**config.mk**
```make
export PLATFORM = asap7
export DESIGN_NAME = risc_program_loader
export DESIGN_NICKNAME = d
export VERILOG_FILES = /design/src/rtl/risc_pkg.sv /design/src/rtl/risc_loader_assembler.sv /design/src/rtl/risc_program_loader.sv
export SDC_FILE = /design/constraint.sdc
export NUM_CORES = 1
export LEC_CHECK = 0
export BUFFER_PORTS_ARGS = -buffer_cell BUFx2_ASAP7_75t_R
export CAP_MARGIN = 20
export CORE_AREA = 1 1 14.5 14.7
export CORNER = WC
export CTS_CLUSTER_DIAMETER = 40
export DETAILED_ROUTE_END_ITERATION = 12
export DIE_AREA = 0 0 15.5 15.7
export GPL_ROUTABILITY_DRIVEN = 0
export PLACE_DENSITY_LB_ADDON = 0.15
export SLEW_MARGIN = 20
export SYNTH_ARGS = -nofsm -noshare
export SYNTH_HDL_FRONTEND = slang
export SYNTH_SLANG_ARGS = --single-unit
```
**constraint.sdc**
```tcl
# times in ps, capacitances in fF
create_clock -name clk -period 673 [get_ports clk]
set_input_delay 100.95 -clock clk [delete_from_list [all_inputs] [get_ports clk]]
set_output_delay 100.95 -clock clk [all_outputs]
set_load 5 [all_outputs]
```
**src/rtl/risc_pkg.sv**
```systemverilog
// Shared definitions for the RISC boot-time program loader.
package risc_pkg;

    localparam int unsigned WORD_W = 32;

    typedef enum logic [2:0] {
        LEN0 = 3'd0,
        LEN1 = 3'd1,
        DATA = 3'd2,
        CSUM = 3'd3,
        RUN  = 3'd4,
        ERR  = 3'd5
    } state_e;

endpackage

```
**src/rtl/risc_loader_assembler.sv**
```systemverilog
// Packs payload bytes little-endian into 32-bit words and keeps the running XOR checksum.
module risc_loader_assembler
    import risc_pkg::*;
(
    input  logic              clk,
    input  logic              rst,
    input  logic              clr,
    input  logic              byte_en,
    input  logic [7:0]        byte_in,
    output logic              word_done,
    output logic              word_ready,
    output logic [WORD_W-1:0] word,
    output logic [7:0]        csum
);

    logic [1:0]        idx_q;
    logic [23:0]       shift_q;
    logic [WORD_W-1:0] word_q;
    logic              word_ready_q;
    logic [7:0]        csum_q;

    // Combinational: the byte being accepted right now completes a word.
    assign word_done = byte_en && (idx_q == 2'd3);

    always_ff @(posedge clk) begin
        if (rst) begin
            idx_q        <= '0;
            shift_q      <= '0;
            word_q       <= '0;
            word_ready_q <= 1'b0;
            csum_q       <= '0;
        end else if (clr) begin
            idx_q        <= '0;
            word_ready_q <= 1'b0;
            csum_q       <= '0;
        end else begin
            word_ready_q <= word_done;
            if (byte_en) begin
                idx_q  <= idx_q + 2'd1;
                csum_q <= csum_q ^ byte_in;
                unique case (idx_q)
                    2'd0: shift_q[7:0]   <= byte_in;
                    2'd1: shift_q[15:8]  <= byte_in;
                    2'd2: shift_q[23:16] <= byte_in;
                    2'd3: word_q         <= {byte_in, shift_q};
                endcase
            end
        end
    end

    assign word_ready = word_ready_q;
    assign word       = word_q;
    assign csum       = csum_q;

endmodule

```
**src/rtl/risc_program_loader.sv**
```systemverilog
// Boot loader: receives a length-prefixed, checksummed byte image, writes it to instruction
// memory and releases the core from reset once the checksum matches.
module risc_program_loader
    import risc_pkg::*;
#(
    parameter int unsigned ADDR_W = 10
) (
    input  logic              clk,
    input  logic              rst,
    input  logic [7:0]        in_data,
    input  logic              in_valid,
    output logic              in_ready,
    input  logic              reload,
    output logic              imem_we,
    output logic [ADDR_W-1:0] imem_addr,
    output logic [WORD_W-1:0] imem_wdata,
    output logic              core_rst,
    output logic              load_done,
    output logic              load_err
);

    localparam int unsigned MAX_WORDS = 2 ** ADDR_W;

    state_e            state_q, state_d;
    logic [7:0]        len_lo_q;
    logic [ADDR_W:0]   len_q;
    logic [ADDR_W:0]   wcnt_q;
    logic [ADDR_W-1:0] addr_q;
    logic [15:0]       len_full;
    logic              fire, byte_en, clr, word_done;
    logic [7:0]        csum;
    logic              in_ready_q, core_rst_q, load_done_q, load_err_q;
    logic              in_ready_d, core_rst_d, load_done_d, load_err_d;

    assign fire     = in_valid && in_ready_q;
    assign len_full = {in_data, len_lo_q};
    assign byte_en  = fire && (state_q == DATA);
    assign clr      = (state_q == RUN) && reload;

    risc_loader_assembler u_asm (
        .clk        (clk),
        .rst        (rst),
        .clr        (clr),
        .byte_en    (byte_en),
        .byte_in    (in_data),
        .word_done  (word_done),
        .word_ready (imem_we),
        .word       (imem_wdata),
        .csum       (csum)
    );

    always_ff @(posedge clk) begin
        if (rst) begin
            state_q  <= LEN0;
            len_lo_q <= '0;
            len_q    <= '0;
            wcnt_q   <= '0;
            addr_q   <= '0;
        end else begin
            state_q <= state_d;
            if (fire && state_q == LEN0) len_lo_q <= in_data;
            if (fire && state_q == LEN1) len_q <= len_full[ADDR_W:0];
            if (word_done) begin
                addr_q <= wcnt_q[ADDR_W-1:0];
                wcnt_q <= wcnt_q + (ADDR_W + 1)'(1);
            end
            if (clr) wcnt_q <= '0;
        end
    end

    always_comb begin
        state_d = state_q;
        case (state_q)
            LEN0: if (fire) state_d = LEN1;
            LEN1: begin
                if (fire) begin
                    if (32'(len_full) > MAX_WORDS) state_d = ERR;
                    else if (len_full == '0)       state_d = CSUM;
                    else                           state_d = DATA;
                end
            end
            DATA: if (word_done && (wcnt_q + (ADDR_W + 1)'(1)) == len_q) state_d = CSUM;
            CSUM: if (fire) state_d = (in_data == csum) ? RUN : ERR;
            RUN:  if (reload) state_d = LEN0;
            ERR:  state_d = ERR;
            default: state_d = ERR;
        endcase
    end

    // Flags are decoded from the next state so they are registered yet aligned with it.
    always_comb begin
        in_ready_d  = (state_d == LEN0) || (state_d == LEN1) ||
                      (state_d == DATA) || (state_d == CSUM);
        core_rst_d  = (state_d != RUN);
        load_done_d = (state_d == RUN);
        load_err_d  = (state_d == ERR);
    end

    always_ff @(posedge clk) begin
        if (rst) begin
            in_ready_q  <= 1'b1;
            core_rst_q  <= 1'b1;
            load_done_q <= 1'b0;
            load_err_q  <= 1'b0;
        end else begin
            in_ready_q  <= in_ready_d;
            core_rst_q  <= core_rst_d;
            load_done_q <= load_done_d;
            load_err_q  <= load_err_d;
        end
    end

    assign in_ready  = in_ready_q;
    assign core_rst  = core_rst_q;
    assign load_done = load_done_q;
    assign load_err  = load_err_q;
    assign imem_addr = addr_q;

endmodule

```
Yosys cells after proc, flatten, opt, wreduce, memory -nomap -nowiden
Index checks and enable logic that the tools add are counted.
Widths: inputs -> output; s select.
{"block": "totals", "output_inout_bits": 47, "register_bits": 114, "inputBits": 12, "word_cells": 64}
{"block": "classes", "order_cmp": 1, "bitwise_logic": 2, "addsub": 2, "muxes": 9, "reduce_logical": 19, "n_eq_ne": 15}
{"operator": "$mux 3", "count": 6}
{"operator": "$gt 16x11->1 const B", "count": 1}
{"operator": "$logic_not 16->1", "count": 1}
{"operator": "$pmux 3 s5", "count": 1}
{"operator": "$eq 3x2->1 const B", "count": 4}
{"operator": "$reduce_and 3->1", "count": 4}
{"operator": "$add 11x1->11 const B", "count": 1}
{"operator": "$eq 11x11->1", "count": 1}
{"operator": "$eq 3x3->1 const B", "count": 3}
{"operator": "$eq 8x8->1", "count": 1}
{"operator": "$xor 8x8->8", "count": 1}
{"operator": "$logic_and 1x1->1", "count": 7}
{"operator": "$eq 3x1->1 const B", "count": 2}
{"operator": "$logic_not 3->1", "count": 2}
{"operator": "$eq 2x2->1 const B", "count": 2}
{"operator": "$logic_or 1x1->1", "count": 3}
{"operator": "$ne 3x3->1 const B", "count": 1}
{"operator": "$add 2x1->2 const B", "count": 1}
{"operator": "$eq 2x1->1 const B", "count": 1}
{"operator": "$logic_not 2->1", "count": 1}
{"operator": "$mux 1", "count": 2}
{"operator": "$reduce_or 2->1", "count": 1}
{"operator": "$not 1->1", "count": 1}

Longest topological paths before layout
Gate-level depths: netlist of the first run.
{"block": "logic_depth", "word_depth": 10, "depth_mapped": 9, "mapped_depth_nobuf": 7}

Modules after synthesis
Synthesis of the first run repeated with hierarchy kept, for this count alone.
{"block": "hier_totals", "hier_cells": 660, "hier_area_um2": 83.879}
{"module": "risc_loader_assembler", "cells_each": 348, "seq_area_each_um2": 19.537, "instances": 1, "area_per_inst_um2": 45.256}
{"module": "risc_program_loader", "cells_each": 312, "seq_area_each_um2": 13.705, "instances": 1, "area_per_inst_um2": 38.622}

Worst setup path after synthesis of the first run
No wires, ideal clock.
{"block": "synth_path", "path_kind": "register to register", "start": "reg state_q[0]", "end": "reg wcnt_q[7]", "required_time_ps": 644.8, "stages_incl_launch_ff": 8, "setup_slack_ps": 200.9, "setup_ps": 28.2, "arrival_time_ps": 443.9, "path_buffers": 1, "period_less_slack_ps": 472.1, "path_cell_list": "DFFHQNx1 INVx1 OR5x1 OR3x1 BUFx6f OR3x1 XOR2x2 AND2x2"}
{"block": "synth_via", "elab_chain_cells": 3, "elab_cells_between_ends": 6, "cone_classes": "eq/ne (2); reduce/logical (4)"}
{"item": "start, declared", "line_no": "risc_program_loader.sv:24", "text": "state_e state_q, state_d;"}
{"item": "start signal, assigned", "line_no": "risc_program_loader.sv:60", "text": "state_q <= state_d;"}
{"item": "$eq 3x3->1 or $eq 3x2->1 (tied branches)", "line_no": "risc_program_loader.sv:38, risc_program_loader.sv:37"}
{"item": "$logic_and 1x1->1 (on tied branches)", "line_no": "risc_program_loader.sv:38, risc_program_loader.sv:37"}
{"item": "$reduce_or 2->1 (no source line) or $logic_and 1x1->1 (tied branches)"}
{"item": "end signal, assigned", "line_no": "risc_program_loader.sv:65", "text": "wcnt_q <= wcnt_q + (ADDR_W + 1)'(1);"}
{"item": "end, declared", "line_no": "risc_program_loader.sv:27", "text": "logic [ADDR_W:0] wcnt_q;"}
Several ways; a longest one is shown, not always the timed one.
A chain may end at the register's enable or synchronous reset.

Worst setup path in the final report of the first run
{"block": "layout_path", "start": "reg state_q[1]", "end": "reg addr_q[6] (netlist: imem_addr[6])"}
{"block": "layout_via", "elab_chain_cells": 3}
{"item": "$eq 3x2->1", "line_no": "risc_program_loader.sv:37", "text": "assign byte_en = fire && (state_q == DATA);"}
{"item": "$logic_and 1x1->1", "line_no": "risc_program_loader.sv:37"}
{"item": "$logic_and 1x1->1", "line_no": "risc_loader_assembler.sv:23", "text": "assign word_done = byte_en && (idx_q == 2'd3);"}
{"item": "end signal, assigned", "line_no": "risc_program_loader.sv:64", "text": "addr_q <= wcnt_q[ADDR_W-1:0];"}
{"item": "end, declared", "line_no": "risc_program_loader.sv:28", "text": "logic [ADDR_W-1:0] addr_q;"}
Every way passes these cells.

==> metrics.json, run 1 <==
{
  "power.density_nw_per_um2": 4373,
  "synthFlopType": "DFFHQNx1",
  "grt.overflow.total": 0,
  "routed_wirelength_um": 1331,
  "cp.required_ps": 770,
  "critical_path.endpoint_type": "register",
  "postCtsResizedCells": 0,
  "layout.cells.most_common_list": "DFFHQNx1, OA211x2, NAND2x1, BUFx2, INVx1",
  "routed-wl-m3_um": 623,
  "max_slew_margin": 0.3378,
  "regToRegEndpoint": "imem_addr[6]",
  "grt_max_degree": 50,
  "grt_setup_unrepaired": "no",
  "commonest_non_fill_non_tap_cell_in_the_layout": "DFFHQNx1",
  "remaining_routing_drc_violations": 0,
  "synthesis.yosys.warnings": 1,
  "grt_pass1_wl_um": 2159,
  "track_usage": 0.06980,
  "cts_setup_buffers": 0,
  "row_count": 50,
  "antenna_cells_inserted": 0,
  "route.detailed.wl_per_inst_um": 1.901,
  "clk_path_buf_depth": 2,
  "place.detailed.hpwl_um": 920.7,
  "cp_max_fo": 22,
  "timing.reg2reg.setup_slack_ps": 129,
  "die_width_um": 15.50,
  "synth.net_count": 648,
  "critPathLaunchType": "register",
  "clk-insertion-delay-late_ps": 121,
  "minimum_clock_period_ps": 543.7,
  "core_area_um2": 181.5,
  "worst_hold_path.endpoint": "imem_addr[0]",
  "area_delta_synth_final_pct": 3.274,
  "finalMaxSlewViolations": 0,
  "cp.arrival_ps": 641,
  "worstHoldPathCells": 2,
  "placedInstanceArea_um2": 78.08,
  "fmax_mhz": 1839,
  "yosysUniqueCellTypes": 30,
  "synth.cell_area_um2": 80.63,
  "final_instance_area_um2": 83.27,
  "dieArea_um2": 243.4,
  "placement.io_buffers": 58,
  "number_of_buffers_created_by_cts": 17,
  "holdCritPathClass": "in2reg",
  "tritoncts": "built",
  "worst_slack_setup_final_ps": 129.3,
  "dp_slack_ps": 121.9,
  "cts-root-buf": "BUFx4",
  "drt_pre_antenna_iters": 4,
  "status": "completed",
  "num_ports": 59,
  "detail_route.vias_per_cell": 6.704,
  "r2r_cells": 6,
  "seq_area_frac_synth": 0.4123,
  "timing_worst_slew_pin_value_ps": 211.9,
  "power_leakage_nw": 1135,
  "proportion_of_layout_cells_with_a_drive_suffix_above_1": 0.4000,
  "path_clk_slew_ps": 20,
  "setup_viol": 0,
  "initial_core_util": 0.4442,
  "fin_skew_ps": 7.560,
  "count_of_hold_buffers_inserted_by_post_cts_repair": 0,
  "final_core_util": 0.4587,
  "min_delay_src": "rst",
  "routedLengthm2_um": 590,
  "wl_m4_um": 84,
  "regToRegStartpoint": "state_q[1]",
  "max_cap_violations": 0,
  "synth_area_per_cell_um2": 0.1268,
  "finalHoldViolations": 0,
  "peakVddDrop_uv": 1502,
  "fin_tns_setup_ps": 0,
  "drt_first_iter_violations": 109,
  "via_total_after_detailed_routing": 4693,
  "post_synthesis_async_set_or_reset_flop_share": 0,
  "cts-htree-levels": 4,
  "cts_sinks": 114,
  "layout_worst_path_cycle_share": 0.8078,
  "ant_nets": 0,
  "vias_in_the_first_global_route": 4352,
  "dieHeight_um": 15.70,
  "finish.net_count": 600,
  "ys_ff_latch": 114,
  "syn-instance-count": 636,
  "worstSetupPathType": "reg2reg"
}
-- report_power, final --
group,switching [W],internal (W)
sequential,0.00000271,0.000164
clock,0.0000608,0.000111
combinational,0.0000132,0.0000119
-- metal layers --
| layer | global-route usage | share of wire | up-vias |
|---|---|---|---|
| M7 | 0 | 0 | - |
| M6 | 0 | 0 | 0 |
| M5 | 0.02094 | 0.025 | 0 |
| M4 | 0.02886 | 0.063 | 44 |
| M3 | 0.1306 | 0.47 | 178 |
| M2 | 0.1611 | 0.44 | 2557 |
| M1 | - | - | 1914 |
-- cell type report --
cell class | count | area (um^2)
sequential | 114 | 33.24
timing repair buffer | 66 | 4.986
clock buffer | 28 | 4.709
clock inverter | 3 | 0.2187
fill | 913 | 98.25
multi-input combinational | 317 | 34.00
tap | 100 | 2.916
inverter | 72 | 3.193
-- critical path, cell delays in order, from the launching register on --
cell      delay, ps
DFFHQNx1         81
BUFx2            65
OR5x1           109
OR3x1            88
BUFx2            93
NAND2x1          33
OA211x2          43
-- synth_stat cells (2+ instances only) --
master	n	area, um^2
NAND3x1	2	0.3208
BUFx2	114	8.311
BUFx3	15	1.312
NOR2x1	7	0.6124
NAND2x1	82	7.173
AND5x2	2	0.5832
AND3x1	22	1.925
OR3x1	14	1.225
INVx1	70	3.062
AO21x1	15	1.312
OAI21x1	5	0.5832
OR2x2	4	0.3499
OR4x1	5	0.5103
AOI21x1	10	1.166
XOR2x2	13	2.085
INVx2	2	0.1166
BUFx6f	4	0.5832
XNOR2x1	3	0.5249
XNOR2x2	11	1.764
OA21x2	14	1.429
OA211x2	86	10.03
AND2x2	7	0.6124
DFFHQNx1	114	33.24
OR5x1	3	0.3499
AND4x1	7	0.7144
-- worst max-delay path by stage --
stage                           from              to  slack [ps]  cells past startpoint
final                     state_q[1]    imem_addr[6]         129                      6
after global routing      state_q[1]  u_asm.word[31]         109                      6
after CTS                 state_q[1]    imem_addr[1]         130                      6
after detailed placement    in_valid       wcnt_q[2]         122                      6
after global placement      in_valid       wcnt_q[2]         123                      6
after floorplan           state_q[0]       wcnt_q[7]         201                      7
-- stage by stage --
stage | hold slack [ps] | instances | total power (W)
after floorplan | 95.82 | 636 | 0.0001965
after global placement | 110.1 | 667 | 0.0001969
after detailed placement | 111.2 | 667 | 0.0001971
after CTS | 8.182 | 698 | 0.0003662
after global routing | 5.592 | 700 | 0.0003742
final | 11.90 | 700 | 0.0003641
-- logic make-up after synthesis --
logic type | Yosys count | synth area share
buffers and inverters | 205 | 0.1660
XOR/XNOR | 27 | 0.05425
AND/OR/NAND/NOR | 159 | 0.1844
flip-flops | 114 | 0.4123
AO/OA/AOI/OAI | 131 | 0.1830
-- state kept, by name, summed over array words and instances, names as in the netlist --
register / cells
core_rst: 1
len_lo_q: 8
u_asm.word_ready: 1
u_asm.word: 32
imem_addr: 10
u_asm.idx_q: 2
load_err: 1
in_ready: 1
wcnt_q: 11
u_asm.shift_q: 24
u_asm.csum: 8
load_done: 1
state_q: 3
len_q: 11
No activity file was read; power rests on OpenSTA's default activity.
==> inputs of run 2 (changes only) <==
clock period = 540 ps   (was 673 ps; I/O delays follow)
==> metrics.json, run 2 (synthesis gave the netlist of run 1 again) <==
{
  "status": "completed",
  "power.density_nw_per_um2": 5430,
  "layout.cells.most_common_list": "DFFHQNx1, OA211x2, NAND2x1, BUFx2, INVx1",
  "power_leakage_nw": 1154,
  "commonest_non_fill_non_tap_cell_in_the_layout": "DFFHQNx1",
  "max_slew_margin": 0.3576,
  "ant_nets": 0,
  "drt_pre_antenna_iters": 4,
  "fin_skew_ps": 8.925,
  "largest_register_ff_count": 32,
  "die_width_um": 15.50,
  "finish.net_count": 611,
  "dieHeight_um": 15.70,
  "path_clk_slew_ps": 20,
  "proportion_of_layout_cells_with_a_drive_suffix_above_1": 0.4098,
  "place.detailed.hpwl_um": 952.9,
  "routed-wl-m3_um": 640,
  "dp_slack_ps": 40.84,
  "post_layout_nonfiller_instances": 710,
  "cts_setup_buffers": 0,
  "placement.io_buffers": 58,
  "remaining_routing_drc_violations": 0,
  "cpMaxStageDelayCell": "DFFHQNx1",
  "tritoncts": "built",
  "wl_m4_um": 80,
  "path_buf_inv": 0,
  "area_delta_synth_final_pct": 4.268,
  "combPwrFrac": 0.072,
  "internal_power_w": 0.0003596,
  "cts-root-buf": "BUFx4",
  "grt_max_degree": 56,
  "cp_max_fo": 8,
  "critPathLaunchType": "register",
  "clk-insertion-delay-late_ps": 122,
  "holdCritPathClass": "in2reg",
  "via_total_after_detailed_routing": 4750,
  "cp_cell_sequence": "OR3x1 > OR4x2 > XNOR2x1 > AO211x2 > AND5x2 > OA21x2",
  "setup_viol": 0,
  "max_cap_violations": 0,
  "route.detailed.wl_per_inst_um": 1.915,
  "finalHoldViolations": 0,
  "category_of_cells_accounting_for_the_largest_share_of_critical_path_delay": "simple AND/OR/NAND/NOR gates",
  "multi_input_area_um2": 34.00,
  "track_usage": 0.07056,
  "p_switching_w": 0.00009578,
  "grt_pass1_wl_um": 2186,
  "worstSetupPathType": "reg2reg",
  "cp.required_ps": 638,
  "detail_route.vias_per_cell": 6.690,
  "critical_path.endpoint_type": "register",
  "fill_cells": 933,
  "cts-htree-levels": 4,
  "routedLengthm2_um": 598,
  "core_area_um2": 181.5,
  "row_count": 50,
  "fmax_mhz": 2114,
  "dieArea_um2": 243.4,
  "switching_power_share_of_the_total": 0.2098,
  "worst_slack_setup_final_ps": 66.88,
  "cp.arrival_ps": 571,
  "hold_ws_ps": 10.11,
  "initial_core_util": 0.4442,
  "regArea_um2": 33.24,
  "routed_wirelength_um": 1360,
  "layout_worst_path_cycle_share": 0.8761,
  "drt_first_iter_violations": 91,
  "post-place-cells": 679,
  "timing_worst_slew_pin_value_ps": 205.6,
  "highest-signal-layer": "M5",
  "clk_path_buf_depth": 2,
  "number_of_buffers_created_by_cts": 17,
  "minimum_clock_period_ps": 473.1,
  "peakVddDrop_uv": 1691,
  "worst_path_largest_cell_delay_ps": 98,
  "vias_in_the_first_global_route": 4559,
  "grt_setup_unrepaired": "no",
  "finalMaxSlewViolations": 0,
  "final_core_util": 0.4631,
  "fin_tns_setup_ps": 0,
  "p_seq_frac": 0.454,
  "antenna_cells_inserted": 0,
  "clock_power_share": 0.474,
  "grt.overflow.total": 0,
  "num_ports": 59,
  "cts_sinks": 114
}
run 2: cell count changes in the layout (fill, tap and decap cells not counted):
| cell | before | now |
|---|---|---|
| BUFx2 | 70 | 78 |
| BUFx10 | 17 | 20 |
| BUFx24 | 1 | 0 |
| BUFx4f | 2 | 3 |
| INVx3 | 3 | 2 |
run 2: worst min-delay path, cell delays in order:
cell and delay (ps):
BUFx2 19, BUFx2 32, NOR2x1 19
run 2: metrics by stage:
step / total power, W / cell area (um^2)
after floorplan: 0.0002447 / 80.63
after global placement: 0.0002457 / 79.02
after detailed placement: 0.0002461 / 79.02
after CTS: 0.0004590 / 84.07
after global routing: 0.0004675 / 84.07
final: 0.0004565 / 84.07
run 2: area by class of cell:
class                      count  share of cell area
tap                          100             0.03469
sequential                   114              0.3954
inverter                      72             0.03798
clock buffer                  28             0.05741
timing repair buffer          77             0.06833
clock inverter                 2            0.001734
multi-input combinational    317              0.4044
run 2: routing by layer:
layer	track usage	vias up
M7	0	-
M6	0	0
M5	0.02398	0
M4	0.02485	40
M3	0.1362	175
M2	0.1595	2600
M1	-	1935
run 2: power by group through the flow:
stage	combinational, W	sequential [W]	clock [W]
after CTS	0.0000330	0.000207	0.000219
after global routing	0.0000347	0.000207	0.000226
after detailed placement	0.0000327	0.000213	0
final	0.0000328	0.000207	0.000217
after floorplan	0.0000313	0.000213	0
after global placement	0.0000324	0.000213	0
run 2: worst paths after layout:
kind | start | to | slack, ps | cells past startpoint
min | rst | imem_addr[0] | 10 | 3
max | wcnt_q[1] | state_q[0] | 67 | 6
min reg2reg | imem_addr[0] | imem_addr[0] | 109 | 2
max reg2reg | wcnt_q[1] | state_q[0] | 67 | 6
run 2: what timing repair did:
item,4_1_cts,5_1_grt
gates resized for setup,0,0
endpoints found under the hold margin,1,0
hold buffers,1,0
==> inputs of run 3 (changes only) <==
PLACE_DENSITY_LB_ADDON = default   (was 0.15)
REMOVE_ABC_BUFFERS = 1   (was default)
==> metrics.json, run 3 (synthesis gave the netlist of run 1 again) <==
{
  "routed_wirelength_um": 1333,
  "groute.layer.m4.usage": 0.02629,
  "placement.io_buffers": 58,
  "timing.reg2reg.setup_slack_ps": 59,
  "ant_nets": 0,
  "tritoncts": "built",
  "minimum_clock_period_ps": 480.6,
  "antenna_cells_inserted": 0,
  "drt_pre_antenna_iters": 4,
  "core_area_um2": 181.5,
  "die_width_um": 15.50,
  "remaining_routing_drc_violations": 0,
  "fill_cells": 929,
  "cp.arrival_ps": 581,
  "finish.net_count": 611,
  "cp.required_ps": 640,
  "cp_max_fo": 8,
  "power.density_nw_per_um2": 5931,
  "area_delta_synth_final_pct": 5.896,
  "largest_register_ff_count": 32,
  "fin_tns_setup_ps": 0,
  "layout.cells.most_common_list": "DFFHQNx1, OA211x2, NAND2x1, BUFx2, INVx1",
  "min_delay_src": "rst",
  "max_cap_violations": 0,
  "cts-htree-levels": 4,
  "grt_setup_unrepaired": "no",
  "critPathLaunchType": "register",
  "cts-root-buf": "BUFx4",
  "route.detailed.wl_per_inst_um": 1.877,
  "cts_sinks": 114,
  "initial_core_util": 0.4442,
  "m2_usage": 0.1508,
  "grt-busiest-layer": "M2",
  "clk_path_buf_depth": 2,
  "grt.overflow.total": 0,
  "cts_setup_buffers": 0,
  "dieArea_um2": 243.4,
  "path_clk_slew_ps": 22,
  "timing.critical_path.to": "state_q[0]",
  "r2r_cells": 6,
  "commonest_non_fill_non_tap_cell_in_the_layout": "DFFHQNx1",
  "status": "completed",
  "vias_in_the_first_global_route": 4481,
  "regToRegStartpoint": "wcnt_q[1]",
  "detail_route.vias_per_cell": 6.699,
  "finalMaxSlewViolations": 0,
  "finalHoldViolations": 0,
  "critical_path.startpoint": "wcnt_q[1]",
  "fin_skew_ps": 8.236,
  "design_power_total_w": 0.0005064,
  "timing_worst_slew_pin_value_ps": 200.1,
  "critical_path.endpoint_type": "register",
  "clk-insertion-delay-late_ps": 124,
  "row_count": 50,
  "max_slew_margin": 0.3746,
  "grt_pass1_wl_um": 2122,
  "num_ports": 59,
  "number_of_buffers_created_by_cts": 17,
  "peakVddDrop_uv": 2440,
  "via_total_after_detailed_routing": 4756,
  "dieHeight_um": 15.70,
  "grt_max_degree": 53,
  "power_leakage_nw": 1190,
  "track_usage": 0.06844,
  "regToRegEndpoint": "state_q[0]",
  "fmax_mhz": 2081,
  "worstSetupPathType": "reg2reg",
  "setup_viol": 0,
  "holdCritPathClass": "in2reg",
  "drt_first_iter_violations": 106,
  "grtUsagem3": 0.1370,
  "postCtsResizedCells": 0,
  "place.detailed.hpwl_um": 922.6,
  "count_of_hold_buffers_inserted_by_post_cts_repair": 1,
  "proportion_of_layout_cells_with_a_drive_suffix_above_1": 0.4098,
  "layout_worst_path_cycle_share": 0.8899
}
## run 3: worst min path at each step
stage          depth (start not counted)  slack [ps]           end
2_1_floorplan                          1          76  imem_addr[0]
4_1_cts                                3           8  imem_addr[0]
6_report                               3           9  imem_addr[0]
3_5_place_dp                           2         104  imem_addr[0]
3_3_place_gp                           2         102  imem_addr[0]
5_1_grt                                3           5  imem_addr[0]
## run 3: power by group
| part | internal (W) | total [W] | leakage (nW) | switching, W |
|---|---|---|---|---|
| clock | 0.000185 | 0.000267 | 129 | 0.0000815 |
| combinational | 0.0000149 | 0.0000325 | 770 | 0.0000168 |
| sequential | 0.000204 | 0.000207 | 291 | 0.00000303 |
## run 3: area by class of cell
class | instances | area, um^2 | share of cell area
Clock buffer | 28 | 6.051 | 0.07087
Clock inverter | 2 | 0.1750 | 0.002049
Inverter | 72 | 3.193 | 0.03740
Multi-Input combinational cell | 317 | 34.00 | 0.3982
Sequential cell | 114 | 33.24 | 0.3893
Tap cell | 100 | 2.916 | 0.03415
Timing Repair Buffer | 77 | 5.803 | 0.06796
## run 3: metal layers
layer  share of wire  wire length, um
M3              0.49              654
M4             0.063               84
M2              0.42              558
M6                 0                0
M5             0.026               35
M7                 0                0
## run 3: stage by stage
| step | hold slack [ps] | util | cell area (um^2) | cells | setup slack (ps) |
|---|---|---|---|---|---|
| 2_1_floorplan | 75.87 | - | 70.42 | 503 | -349.1 |
| 3_3_place_gp | 102.3 | 0.4357 | 79.08 | 679 | 49.83 |
| 3_5_place_dp | 103.7 | 0.4357 | 79.08 | 679 | 49.21 |
| 4_1_cts | 8.274 | 0.4704 | 85.38 | 710 | 58.28 |
| 5_1_grt | 4.580 | 0.4704 | 85.38 | 710 | 49.45 |
| 6_report | 9.302 | 0.4704 | 85.38 | 710 | 59.43 |
## run 3: worst max-delay path, cell delays in order, from the launching register on
cell and delay, ps:
DFFHQNx1 99, OR3x1 84, OR4x2 96, XNOR2x1 26
AO211x2 47, AND5x2 64, OA21x2 38
